File: config.mk
export PLATFORM = ihp-sg13g2
export DESIGN_NAME = brownout_ctrl
export DESIGN_NICKNAME = d
export VERILOG_FILES = /design/src/rtl/brownout_pkg.sv /design/src/rtl/brownout_sync2.sv /design/src/rtl/brownout_ctrl.sv
export SDC_FILE = /design/constraint.sdc
export NUM_CORES = 1
export LEC_CHECK = 0
export BUFFER_PORTS_ARGS = -buffer_cell sg13g2_buf_2
export CORE_AREA = 17 17 94 97
export CTS_CLUSTER_SIZE = 4
export DETAILED_ROUTE_END_ITERATION = 8
export DIE_AREA = 0 0 111 114
export PLACE_DENSITY = 0.77
export SLEW_MARGIN = 10
export SYNTH_ARGS = -nofsm -noshare
export SYNTH_HDL_FRONTEND = slang
export SYNTH_HIERARCHICAL = 1
export SYNTH_SLANG_ARGS = --single-unit
File: constraint.sdc
create_clock -name osc_ck -period 1.35 [get_ports osc_ck]
set_input_delay 0.0675 -clock osc_ck [delete_from_list [all_inputs] [get_ports osc_ck]]
set_output_delay 0.0675 -clock osc_ck [all_outputs]
set_load 0.1 [all_outputs]
File: src/rtl/brownout_pkg.sv
// ---------------------------------------------------------------------------
// brownout_pkg
// Shared types and constants for the brownout detector sequencing controller.
//   bo_state_t        : controller FSM state encoding
//   TRIP_W            : width of the vtrip / otrip threshold codes
//   SETTLE_CYCLES_DEF : default number of osc_ck cycles the analog path needs
//                       to settle after enable or a threshold change
// ---------------------------------------------------------------------------
package brownout_pkg;

  localparam int TRIP_W            = 3;
  localparam int SETTLE_CYCLES_DEF = 64;

  typedef enum logic [2:0] {
    ST_OFF     = 3'd0,
    ST_STARTUP = 3'd1,
    ST_ARMED   = 3'd2,
    ST_TRIPPED = 3'd3,
    ST_RETUNE  = 3'd4
  } bo_state_t;

endpackage : brownout_pkg

File: src/rtl/brownout_sync2.sv
// ---------------------------------------------------------------------------
// brownout_sync2
// Generic two-flop synchronizer for a single asynchronous level.
//   clk   in  : destination clock
//   rst_n in  : asynchronous active-low reset (both flops clear to 0)
//   d     in  : asynchronous input level
//   q     out : synchronized level, two clk edges of latency
// ---------------------------------------------------------------------------
module brownout_sync2 (
  input  logic clk,
  input  logic rst_n,
  input  logic d,
  output logic q
);

  logic meta_q;
  logic sync_q;

  // Two-stage capture of the asynchronous input to resolve metastability.
  always_ff @(posedge clk or negedge rst_n) begin
    if (!rst_n) begin
      meta_q <= 1'b0;
      sync_q <= 1'b0;
    end else begin
      meta_q <= d;
      sync_q <= meta_q;
    end
  end

  assign q = sync_q;

endmodule : brownout_sync2

File: src/rtl/brownout_ctrl.sv
// ---------------------------------------------------------------------------
// brownout_ctrl
// Power-up sequencing, safe threshold retuning and event reporting for the
// brownout detector digital core. Runs on the detector's osc_ck.
//   osc_ck         in  : block clock (detector RC oscillator)
//   rsb            in  : asynchronous active-low reset
//   cfg_ena        in  : software enable of monitoring
//   cfg_vtrip      in  : requested vtrip code
//   cfg_otrip      in  : requested otrip code
//   cfg_fast       in  : request shortened one-shot (test mode)
//   evt_clr        in  : pulse, clears the event counter
//   irq_ack        in  : pulse, acknowledges the interrupt
//   bo_pgood       in  : detector power-good (asynchronous)
//   bo_ena         out : detector enable
//   bo_vtrip       out : applied vtrip code
//   bo_otrip       out : applied otrip code
//   bo_force_short out : detector force_short_oneshot
//   armed          out : monitoring active and events unmasked
//   irq            out : level interrupt, brownout event pending
//   evt_cnt        out : saturating brownout event count
// All outputs come straight from flops.
// ---------------------------------------------------------------------------
module brownout_ctrl
  import brownout_pkg::*;
#(
  parameter int SETTLE_CYCLES = SETTLE_CYCLES_DEF,
  parameter int EVT_W         = 8
) (
  input  logic              osc_ck,
  input  logic              rsb,
  input  logic              cfg_ena,
  input  logic [TRIP_W-1:0] cfg_vtrip,
  input  logic [TRIP_W-1:0] cfg_otrip,
  input  logic              cfg_fast,
  input  logic              evt_clr,
  input  logic              irq_ack,
  input  logic              bo_pgood,
  output logic              bo_ena,
  output logic [TRIP_W-1:0] bo_vtrip,
  output logic [TRIP_W-1:0] bo_otrip,
  output logic              bo_force_short,
  output logic              armed,
  output logic              irq,
  output logic [EVT_W-1:0]  evt_cnt
);

  localparam int CNT_W = $clog2(SETTLE_CYCLES);
  localparam logic [CNT_W-1:0] CNT_RELOAD = CNT_W'(SETTLE_CYCLES - 1);
  localparam logic [CNT_W-1:0] CNT_ONE    = CNT_W'(1);
  localparam logic [CNT_W-1:0] CNT_ZERO   = CNT_W'(0);
  localparam logic [EVT_W-1:0] EVT_ONE    = EVT_W'(1);
  localparam logic [EVT_W-1:0] EVT_ZERO   = EVT_W'(0);
  localparam logic [EVT_W-1:0] EVT_MAX    = {EVT_W{1'b1}};

  bo_state_t         state_q, state_d;
  logic [CNT_W-1:0]  cnt_q, cnt_d;
  logic              bo_ena_q, bo_ena_d;
  logic [TRIP_W-1:0] vtrip_q, vtrip_d;
  logic [TRIP_W-1:0] otrip_q, otrip_d;
  logic              force_short_q, force_short_d;
  logic              armed_q, armed_d;
  logic              irq_q, irq_d;
  logic [EVT_W-1:0]  evt_q, evt_d;

  logic pg_s;
  logic settle_done_s;
  logic thr_mismatch_s;
  logic event_s;
  logic retune_s;
  logic start_s;

  brownout_sync2 u_pg_sync (
    .clk   (osc_ck),
    .rst_n (rsb),
    .d     (bo_pgood),
    .q     (pg_s)
  );

  // Settle window is over only once the counter has drained and power is good;
  // otherwise the FSM parks with the counter at zero.
  assign settle_done_s  = (cnt_q == CNT_ZERO) && pg_s;
  assign thr_mismatch_s = (cfg_vtrip != vtrip_q) || (cfg_otrip != otrip_q);

  // State register.
  always_ff @(posedge osc_ck or negedge rsb) begin
    if (!rsb) begin
      state_q <= ST_OFF;
    end else begin
      state_q <= state_d;
    end
  end

  // Next-state logic; disable overrides every other transition.
  always_comb begin
    state_d = state_q;
    if (!cfg_ena) begin
      state_d = ST_OFF;
    end else begin
      case (state_q)
        ST_OFF: begin
          state_d = ST_STARTUP;
        end
        ST_STARTUP, ST_RETUNE: begin
          if (settle_done_s) begin
            state_d = ST_ARMED;
          end else begin
            state_d = state_q;
          end
        end
        ST_ARMED: begin
          // Brownout wins over a pending retune request.
          if (!pg_s) begin
            state_d = ST_TRIPPED;
          end else if (thr_mismatch_s) begin
            state_d = ST_RETUNE;
          end else begin
            state_d = ST_ARMED;
          end
        end
        ST_TRIPPED: begin
          if (pg_s) begin
            state_d = ST_ARMED;
          end else begin
            state_d = ST_TRIPPED;
          end
        end
        default: begin
          state_d = ST_OFF;
        end
      endcase
    end
  end

  // Transition qualifiers derived from the current and next state.
  assign event_s  = (state_q == ST_ARMED)  && (state_d == ST_TRIPPED);
  assign retune_s = (state_q == ST_ARMED)  && (state_d == ST_RETUNE);
  assign start_s  = (state_q == ST_OFF)    && (state_d == ST_STARTUP);

  // Output and datapath next values, all captured into flops below.
  always_comb begin
    bo_ena_d      = (state_d != ST_OFF);
    armed_d       = (state_d == ST_ARMED);
    force_short_d = cfg_fast;

    // Settle counter: reload on entry to a settle window, drain inside it.
    if (start_s || retune_s) begin
      cnt_d = CNT_RELOAD;
    end else if (((state_q == ST_STARTUP) || (state_q == ST_RETUNE)) &&
                 (cnt_q != CNT_ZERO)) begin
      cnt_d = cnt_q - CNT_ONE;
    end else begin
      cnt_d = cnt_q;
    end

    // Thresholds follow cfg while off, and are otherwise only replaced on a
    // retune so the comparators never see a change outside a masked window.
    if ((state_q == ST_OFF) || retune_s) begin
      vtrip_d = cfg_vtrip;
      otrip_d = cfg_otrip;
    end else begin
      vtrip_d = vtrip_q;
      otrip_d = otrip_q;
    end

    // New event takes precedence over acknowledge.
    if (event_s) begin
      irq_d = 1'b1;
    end else if (irq_ack) begin
      irq_d = 1'b0;
    end else begin
      irq_d = irq_q;
    end

    // Clear coincident with an event leaves that one event counted.
    if (evt_clr) begin
      if (event_s) begin
        evt_d = EVT_ONE;
      end else begin
        evt_d = EVT_ZERO;
      end
    end else if (event_s && (evt_q != EVT_MAX)) begin
      evt_d = evt_q + EVT_ONE;
    end else begin
      evt_d = evt_q;
    end
  end

  // Output and datapath registers.
  always_ff @(posedge osc_ck or negedge rsb) begin
    if (!rsb) begin
      cnt_q         <= CNT_ZERO;
      bo_ena_q      <= 1'b0;
      vtrip_q       <= {TRIP_W{1'b0}};
      otrip_q       <= {TRIP_W{1'b0}};
      force_short_q <= 1'b0;
      armed_q       <= 1'b0;
      irq_q         <= 1'b0;
      evt_q         <= EVT_ZERO;
    end else begin
      cnt_q         <= cnt_d;
      bo_ena_q      <= bo_ena_d;
      vtrip_q       <= vtrip_d;
      otrip_q       <= otrip_d;
      force_short_q <= force_short_d;
      armed_q       <= armed_d;
      irq_q         <= irq_d;
      evt_q         <= evt_d;
    end
  end

  assign bo_ena         = bo_ena_q;
  assign bo_vtrip       = vtrip_q;
  assign bo_otrip       = otrip_q;
  assign bo_force_short = force_short_q;
  assign armed          = armed_q;
  assign irq            = irq_q;
  assign evt_cnt        = evt_q;

endmodule : brownout_ctrl

==> results of run 1 <==
## repair_timing
item	in CTS	in global routing
resized for setup	0	0
endpoints found under the hold margin	3	0
hold buffers	3	0
## cells in the mapped netlist, drive strengths merged
cell and number:
a21o 1, a21oi 3, a22oi 2, and2 4
and3 1, buf 4, dfrbpq 29, inv 5
mux2 6, nand2 11, nand2b 2, nand3 10
nand4 3, nor2 11, nor2b 2, nor3 8
nor4 5, o21ai 9, or2 2, or3 4
or4 1, xnor2 14, xor2 2
## final cells by class
class,count,area share (%)
timing repair buffer,41,12.3
multi-input combinational,101,34.8
sequential,29,46.3
clock inverter,3,0.529
clock buffer,13,5.18
inverter,5,0.941
## kinds of logic after synthesis
group | Yosys count | share of synthesized area (%)
flops | 29 | 55.0
xor+xnor | 16 | 8.99
simple gates | 64 | 22.8
compound gates | 15 | 5.54
mux | 6 | 4.21
buf+inv | 9 | 3.51
## power breakdown
group | internal [mW] | switching, mW
clock | 0.283 | 0.218
sequential | 1.18 | 0.0218
combinational | 0.0623 | 0.128
total | 1.53 | 0.368
## flip-flops by register name, summed over array words and instances, names as in the netlist
signal	count
bo_force_short	1
evt_cnt	8
bo_otrip	3
state_q	3
bo_vtrip	3
irq	1
cnt_q	6
u_pg_sync/q	1
armed	1
u_pg_sync/meta_q	1
bo_ena	1
## metrics by stage
step	std cells	worst slack, ns
detailed placement	173	0.149
finish	192	0.144
global route	192	0.0290
global placement	173	0.177
floorplan	139	0.00927
CTS	192	0.139
## routing by layer
| layer | part of all wire (%) | global-route usage [%] |
|---|---|---|
| Metal5 | 0 | 0 |
| Metal4 | 1.1 | 0 |
| Metal3 | 42 | 7.42 |
| Metal2 | 57 | 14.9 |
## how the worst max path moves through the flow
| stage | slack, ns | to | cells after the start | startpoint |
|---|---|---|---|---|
| finish | 0.14 | bo_vtrip[0] | 6 | bo_vtrip[1] |
| global route | 0.03 | bo_vtrip[0] | 6 | bo_vtrip[1] |
| CTS | 0.14 | bo_vtrip[0] | 6 | bo_vtrip[1] |
| detailed placement | 0.15 | bo_vtrip[0] | 6 | bo_vtrip[1] |
| global placement | 0.18 | bo_vtrip[1] | 6 | bo_vtrip[1] |
| floorplan | 0.009 | bo_vtrip[2] | 6 | bo_otrip[1] |
## placed cells by master (no fill, tap or decap), drive strengths merged, types with 5 or more instances in the layout
cell type,n
xnor2,14
nor2,11
nor4,5
nand3,10
nor3,8
dfrbpq,29
mux2,6
buf,51
o21ai,9
nand2,11
inv,8
==> impl_metrics.ini, run 1 <==
[drt]
wl_metal2_um = 2480
route.detailed.drc = 0
drt_wl_total_um = 4370
drt-initial-drc-count = 138
dr_total_vias = 1144
final_antenna_net_count = 0
wl_per_cell_um = 22.8
via_per_inst = 5.96
wl_metal4_um = 46
wl_metal3_um = 1840
first_pass_iters = 4

[status]
status = finished, final reports clean

[layout]
fin_area_um2 = 3080
final_net_count = 200
multiInputGateArea_um2 = 1070
drive_gt1_share_pct = 24.0
final-seq-area_um2 = 1430
n_antenna_cell = 0
final_core_util_pct = 53.5
fill_cells = 323
syn_to_final_growth_pct = 19.4

[critical_path]
path_max_fanout = 6
crit_buf_inv = 1
criticalPathCategory = reg2reg
r2r_cells = 6
start_kind = register
crit_chain = xnor2_1, nand4_1, or2_1, a22oi_1, buf_1, mux2_1
cp_top_family = simple AND/OR/NAND/NOR gates
cp_slowest_stage_delay_ns = 0.20
end_kind = register
required_ns = 1.45
rrSetupSlack_ns = 0.14
reg2reg_from = bo_vtrip[1]
cp.arrival_ns = 1.30
slowest_stage = dfrbpq_2
r2r_end = bo_vtrip[0]

[power_and_ir_drop]
design_power_total_mw = 1.89
cellPowerDensity_nw_per_um2 = 614
ir_worst_vdd_mv = 6.77
power.leakage_nw = 184

[yosys]
netlist_top_cells_area = dfrbpq_1 55%, xnor2_1 7.9%, mux2_1 4.2%, nand3_1 3.5%, o21ai_1 3.2%
syn_area_per_cell_um2 = 18.6
synth_area_um2 = 2580
synth_top_area_share_pct = 55.0
syn-num-nets = 152
synth.distinct_cells = 28
synth-seq-cells = 29
syn_inst = 139
ys_warn_count = 4
yosys.area.top_type = dfrbpq_1
ys_seq_area_share_pct = 55.0

[clock_tree]
clock-sinks = 29
insertion_delay_ns = 0.22
root_buffer = buf_4
cts_buffers = 9
clockBufferDepth = 2
h-tree-depth = 3
cts_setup_buffers = 0
clk_pin_slew_ns = 0.04
cts_tree = done

[hold_path]
hp-class = in2reg
whs_endpoint = evt_cnt[1]
min_delay_path_depth = 2
hold_start = evt_clr

[die]
ioPinCount = 31
initial_utilization_pct = 44.8
dieArea_um2 = 12700
nWellTaps = 0
die_x_um = 111
placementRows = 20
fp.coreArea_um2 = 5770
die_height_um = 114

[placement]
place_area_um2 = 2860
portBuffers = 30
dpl.hpwl_um = 3270
gp_congestion = 0.510

[sta]
final.setup_skew_ns = 0.00801
maxSlewHeadroom_pct = 88.7
whs_ns = 0.0232
finalSetupViolCount = 0
fin_setup_tns_ns = 0
fmax_mhz = 829
rsz0062_at_grt = false
fin_crit_ns = 1.21
final_hold_viol_count = 0
fin_crit_sh_pct = 89.4
drv_slew = 0
drv_fanout = 0
tightest_slew_ns = 0.283

[global_routing]
grt_pass1_vias = 1192
grt-ovfl-total = 0
grt_max_degree = 9
grt_antenna_before_repair = 0
track_usage_pct = 5.31
grt_pass1_wl_um = 7140

[run]
drv_cap = 0
No activity file was read; power rests on OpenSTA's default activity.
==> run 2: changes to the inputs <==
- CORE_AREA: 17 17 94 97 -> 17 17 105 108
- DIE_AREA: 0 0 111 114 -> 0 0 122 125
- PLACE_DENSITY: 0.77 -> 0.57
- SYNTH_HIERARCHICAL: 1 -> not set
==> run 2 against run 1 <==
Die area grew 21%. Wire length up 2.1%. Design area rose by 0.18%. Cell count shrank 1.6%. Clock-buffer cell count unchanged. First-iteration DRC count down 70%. Worst setup slack got worse by 0.025 ns. Area after synthesis is 0.91% higher. Utilization is 13 points lower. Via count fell by 5.5%. Critical path type unchanged. Largest cell class unchanged. Largest power group unchanged.
==> impl_metrics.ini, run 2 <==
[drt]
final_antenna_net_count = 0
drt_wl_total_um = 4460
wl_metal2_um = 2440
drt-initial-drc-count = 41
wl_metal3_um = 1980
wl_metal4_um = 49
wl_per_cell_um = 23.6
first_pass_iters = 4
route.detailed.drc = 0
via_per_inst = 5.72
dr_total_vias = 1081

[clock_tree]
clockBufferDepth = 2
cts_resized = 0
cts_buffers = 9
cts_tree = done
clock-sinks = 29
insertion_delay_ns = 0.22
clk_pin_slew_ns = 0.04
root_buffer = buf_4
h-tree-depth = 3
cts_setup_buffers = 0

[yosys]
ys_warn_count = 1
syn-num-nets = 149
syn_area_per_cell_um2 = 19.2
synth_top_area_share_pct = 54.5
synth-seq-cells = 29
synth_common_cells = 29 x dfrbpq_1, 12 x nand3_1, 9 x nand2_1, 9 x nor2_1
synth_area_um2 = 2610
synth.most_common_cell = dfrbpq_1
synth_ff_type = dfrbpq_1
yosys.area.top_type = dfrbpq_1
netlist_top_cells_area = dfrbpq_1 54%, xnor2_1 4.5%, xor2_1 4.5%, mux2_1 4.2%, nand3_1 4.2%
ys_seq_area_share_pct = 54.5
synth.distinct_cells = 28
syn_inst = 136

[sta]
finalSetupViolCount = 0
final.setup_skew_ns = 0.00608
maxSlewHeadroom_pct = 86.6
final_hold_viol_count = 0
drv_slew = 0
tightest_slew_ns = 0.336
fmax_mhz = 812
whs_ns = 0.0210
setup_slack_ns = 0.119
drv_fanout = 0
fin_crit_sh_pct = 91.2
fin_setup_tns_ns = 0
fin_crit_ns = 1.23
rsz0062_at_grt = false

[layout]
multiInputGateArea_um2 = 1090
final_net_count = 197
syn_to_final_growth_pct = 18.5
n_antenna_cell = 0
final-seq-area_um2 = 1430
final_common_cell = buf_2
final_cell_mix = 30 x buf_2, 25 x dfrbpq_1, 13 x buf_1
drive_gt1_share_pct = 24.9
fill_cells = 470
largest_reg_flops = 8

[placement]
place_ws_ns = 0.103
dpl.hpwl_um = 3400
gp_congestion = 0.503
portBuffers = 30

[critical_path]
end_kind = register
cp.arrival_ns = 1.33
criticalPathCategory = reg2reg
path_max_fanout = 6
start_kind = register
required_ns = 1.45

[die]
die_x_um = 122
initial_utilization_pct = 34.3
die_height_um = 125
fp.coreArea_um2 = 7600
ioPinCount = 31
nWellTaps = 0
dieArea_um2 = 15300
placementRows = 23

[global_routing]
grt-ovfl-total = 0
track_usage_pct = 4.48
grt_max_degree = 9
grt_pass1_wl_um = 7190
grt_pass1_vias = 1158
grt_antenna_before_repair = 0

[power_and_ir_drop]
intPower_mw = 1.52
seq_power_share_pct = 63.4
p_sw_uw = 368
ir_worst_vdd_mv = 2.46
p_comb_share_pct = 10.0
cellPowerDensity_nw_per_um2 = 613
power.leakage_nw = 297
swShare_pct = 19.5
clockPowerShare_pct = 26.5

[run]
drv_cap = 0

[hold_path]
hp-class = in2reg

[status]
status = finished, final reports clean
## run 2: cell count changes after synthesis, sizes merged, moves of 2 or more
cell / before / now
nand3: 10 / 12
nor2: 11 / 9
nand2: 11 / 9
and3: 1 / 3
nor4: 5 / 3
nor3: 8 / 3
xnor2: 14 / 8
inv: 5 / 3
xor2: 2 / 8
nand2b: 2 / 5
o21ai: 9 / 6
nand4: 3 / 6
and2: 4 / 6
## run 2: final cells by class
class / instances / area share, %
flip-flops and latches: 29 / 46.2
multi-input cells: 100 / 35.2
repair buffers: 41 / 12.0
clock buffers: 13 / 5.17
inverters: 3 / 0.940
clock inverters: 3 / 0.528
## run 2: cells by family (layout without fill, tap and decap cells)
logic type | count (synthesis) | after routing | synth area share [%]
flops | 29 | 29 | 54.5
simple gates | 64 | 64 | 23.3
mux | 6 | 6 | 4.18
xor+xnor | 16 | 16 | 8.91
compound gates | 14 | 14 | 5.29
buf+inv | 7 | 60 | 3.83
## run 2: metrics by stage
stage | cell area, um^2 | total power [mW] | utilization, % | instances
floorplan | 2610 | 1.34 | - | 136
global placement | 2880 | 1.40 | 37.9 | 171
detailed placement | 2880 | 1.40 | 37.9 | 171
CTS | 3090 | 1.91 | 40.7 | 189
global route | 3090 | 1.97 | 40.7 | 189
finish | 3090 | 1.89 | 40.7 | 189
## run 2: repair_timing
action,4_1_cts,5_1_grt
endpoints found under the setup margin,0,0
hold endpoints to repair,2,0
hold buffers,2,0
## run 2: critical path, stage by stage (launching register included)
cell      delay (ns)
dfrbpq_2        0.20
xnor2_1         0.10
nand4_1         0.19
or2_1           0.17
a22oi_1         0.07
buf_1           0.19
mux2_1          0.20
## run 2: layer usage
layer	global-route usage, %	up-vias	share of wire [%]
Metal1	-	598	-
Metal5	0	-	0
Metal2	11.1	477	55
Metal4	0	0	1.1
Metal3	7.15	6	44
## run 2: final timing paths
kind / to / start / slack, ns / cells after the start
min in group asynchronous: bo_otrip[1] / rsb / 0.07 / 1
hold / removal: evt_cnt[1] / evt_clr / 0.02 / 2
max in group asynchronous: evt_cnt[4] / rsb / 0.98 / 2
setup / recovery: bo_vtrip[0] / bo_vtrip[1] / 0.12 / 6
setup reg to reg: bo_vtrip[0] / bo_vtrip[1] / 0.12 / 6
hold reg to reg: u_pg_sync.q / u_pg_sync.meta_q / 0.19 / 0
## run 2: power by group through the flow
stage               sequential, mW  clock [mW]  combinational [mW]
CTS                           1.20       0.520               0.193
detailed placement            1.21           0               0.189
global route                  1.20       0.566               0.205
finish                        1.20       0.502               0.190
global placement              1.21           0               0.187
floorplan                     1.28           0              0.0575
==> run 3: changes to the inputs <==
- CELL_PAD_IN_SITES_DETAIL_PLACEMENT: not set -> 0
- CELL_PAD_IN_SITES_GLOBAL_PLACEMENT: not set -> 2
- CORE_AREA: 17 17 105 108 -> 17 17 104 107
- CTS_BUF_LIST: not set -> sg13g2_buf_8 sg13g2_buf_16
- DIE_AREA: 0 0 122 125 -> 0 0 121 124
- PLACE_DENSITY: 0.57 -> 0.79
- SYNTH_HIERARCHICAL: not set -> 1
==> run 3 against run 2 <==
Sequential cell count did not move. Via count rose by 1.8%. Clock power rose by 53%. Wire length rose by 1.5%. Sequential share of layout area fell by 1.0 points. Maximum frequency rose by 5.4%. Critical path type unchanged. Largest cell class unchanged. Largest power group unchanged.
==> impl_metrics.ini, run 3 (same netlist as run 1, synthesis figures left out) <==
[sta]
tightest_slew_ns = 0.302
fin_crit_sh_pct = 86.6
fmax_mhz = 856
drv_slew = 0
fin_setup_tns_ns = 0
maxSlewHeadroom_pct = 87.9
rsz0062_at_grt = false
fin_crit_ns = 1.17
final.setup_skew_ns = 0.00331
finalSetupViolCount = 0
final_hold_viol_count = 0
drv_fanout = 0

[placement]
gp_congestion = 0.492
place_area_um2 = 2870
portBuffers = 30
dpl.hpwl_um = 3510

[layout]
largest_reg_flops = 8
drive_gt1_share_pct = 24.4
final_cell_mix = 31 x buf_2, 25 x dfrbpq_1, 14 x xnor2_1
fin_area_um2 = 3160
n_antenna_cell = 0
final_net_count = 201
final_common_cell = buf_2
syn_to_final_growth_pct = 22.3

[die]
die_x_um = 121
nWellTaps = 0
die_height_um = 124
initial_utilization_pct = 34.4
placementRows = 23
fp.coreArea_um2 = 7510
dieArea_um2 = 15000
ioPinCount = 31

[global_routing]
track_usage_pct = 4.67
grt_max_degree = 9
grt_pass1_wl_um = 7580
grt_antenna_before_repair = 0
grt_pass1_vias = 1255
grt-ovfl-total = 0

[critical_path]
start_kind = register
required_ns = 1.40
criticalPathCategory = reg2reg
r2r_end = bo_otrip[0]
crit_path_start = bo_vtrip[1]
r2r_cells = 6
rrSetupSlack_ns = 0.18
cp.arrival_ns = 1.22
reg2reg_from = bo_vtrip[1]
end_kind = register
path_max_fanout = 6

[hold_path]
hp-class = in2reg
min_delay_path_depth = 2
whs_endpoint = irq
hold_start = irq_ack

[power_and_ir_drop]
ir_worst_vdd_mv = 3.73
cellPowerDensity_nw_per_um2 = 684
power.leakage_nw = 286

[drt]
drt-initial-drc-count = 48
dr_total_vias = 1100
drt_wl_total_um = 4530
final_antenna_net_count = 0
wl_per_cell_um = 23.5
via_per_inst = 5.70
first_pass_iters = 4
route.detailed.drc = 0

[run]
drv_cap = 0

[clock_tree]
clockBufferDepth = 2
root_buffer = buf_8
insertion_delay_ns = 0.17
clk_pin_slew_ns = 0.03
clock-sinks = 29
h-tree-depth = 3
cts_tree = done
cts_buffers = 9

[status]
status = finished, final reports clean
run 3: changes by cell type in the layout (fill, tap and decap cells not counted), sizes merged, moves of 5 or more:
| cell | delta |
|---|---|
| inv | +6 |
| xnor2 | +6 |
| xor2 | -6 |
| nor3 | +5 |
run 3: worst max-delay path, cell delays in order, from the launching register on:
cell      delay, ns
dfrbpq_2       0.20
xnor2_1        0.10
nand4_1        0.18
or2_1          0.17
a22oi_1        0.09
buf_2          0.15
mux2_1         0.18
run 3: how the worst max path moves through the flow:
stage                  endpoint  slack (ns)  cells after the start
detailed placement  bo_otrip[0]        0.12                      6
finish              bo_otrip[0]        0.18                      6
CTS                 bo_otrip[0]        0.12                      6
global placement    bo_otrip[0]        0.17                      6
floorplan           bo_vtrip[2]       0.009                      6
global route           cnt_q[3]        0.02                      6
run 3: layout make-up:
type                    instances  area (um^2)
clock buffers                   9          212
clock inverters                 7         38.1
fillers                       474         4350
inverters                       5         29.0
multi-input cells             101         1070
flip-flops and latches         29         1430
repair buffers                 42          379
run 3: power breakdown:
| group | internal [mW] | switching, mW | total [mW] |
|---|---|---|---|
| logic | 0.0616 | 0.127 | 0.188 |
| registers | 1.18 | 0.0222 | 1.21 |
| clock network | 0.503 | 0.264 | 0.767 |
| total | 1.75 | 0.413 | 2.16 |
run 3: through the flow:
stage	power, mW	hold slack (ns)	setup WS, ns	utilization (%)	std cells
2_1_floorplan	1.34	0.0997	0.00927	-	139
3_3_place_gp	1.40	0.159	0.174	38.3	175
3_5_place_dp	1.40	0.159	0.123	38.3	175
4_1_cts	2.18	0.0367	0.116	42.0	193
5_1_grt	2.23	0.0298	0.0184	42.1	193
6_report	2.16	0.0425	0.181	42.1	193
run 3: what timing repair did:
item	in CTS	in global routing
hold endpoints to repair	2	0
endpoints found under the setup margin	0	4
hold buffers	2	0
setup buffers	0	0
resized for setup	0	1
run 3: routing by layer:
metal,routed length (um),up-vias,track usage (%)
Metal2,2640,486,12.3
Metal5,0,-,0
Metal3,1860,4,6.89
Metal1,-,610,-
Metal4,33,0,0
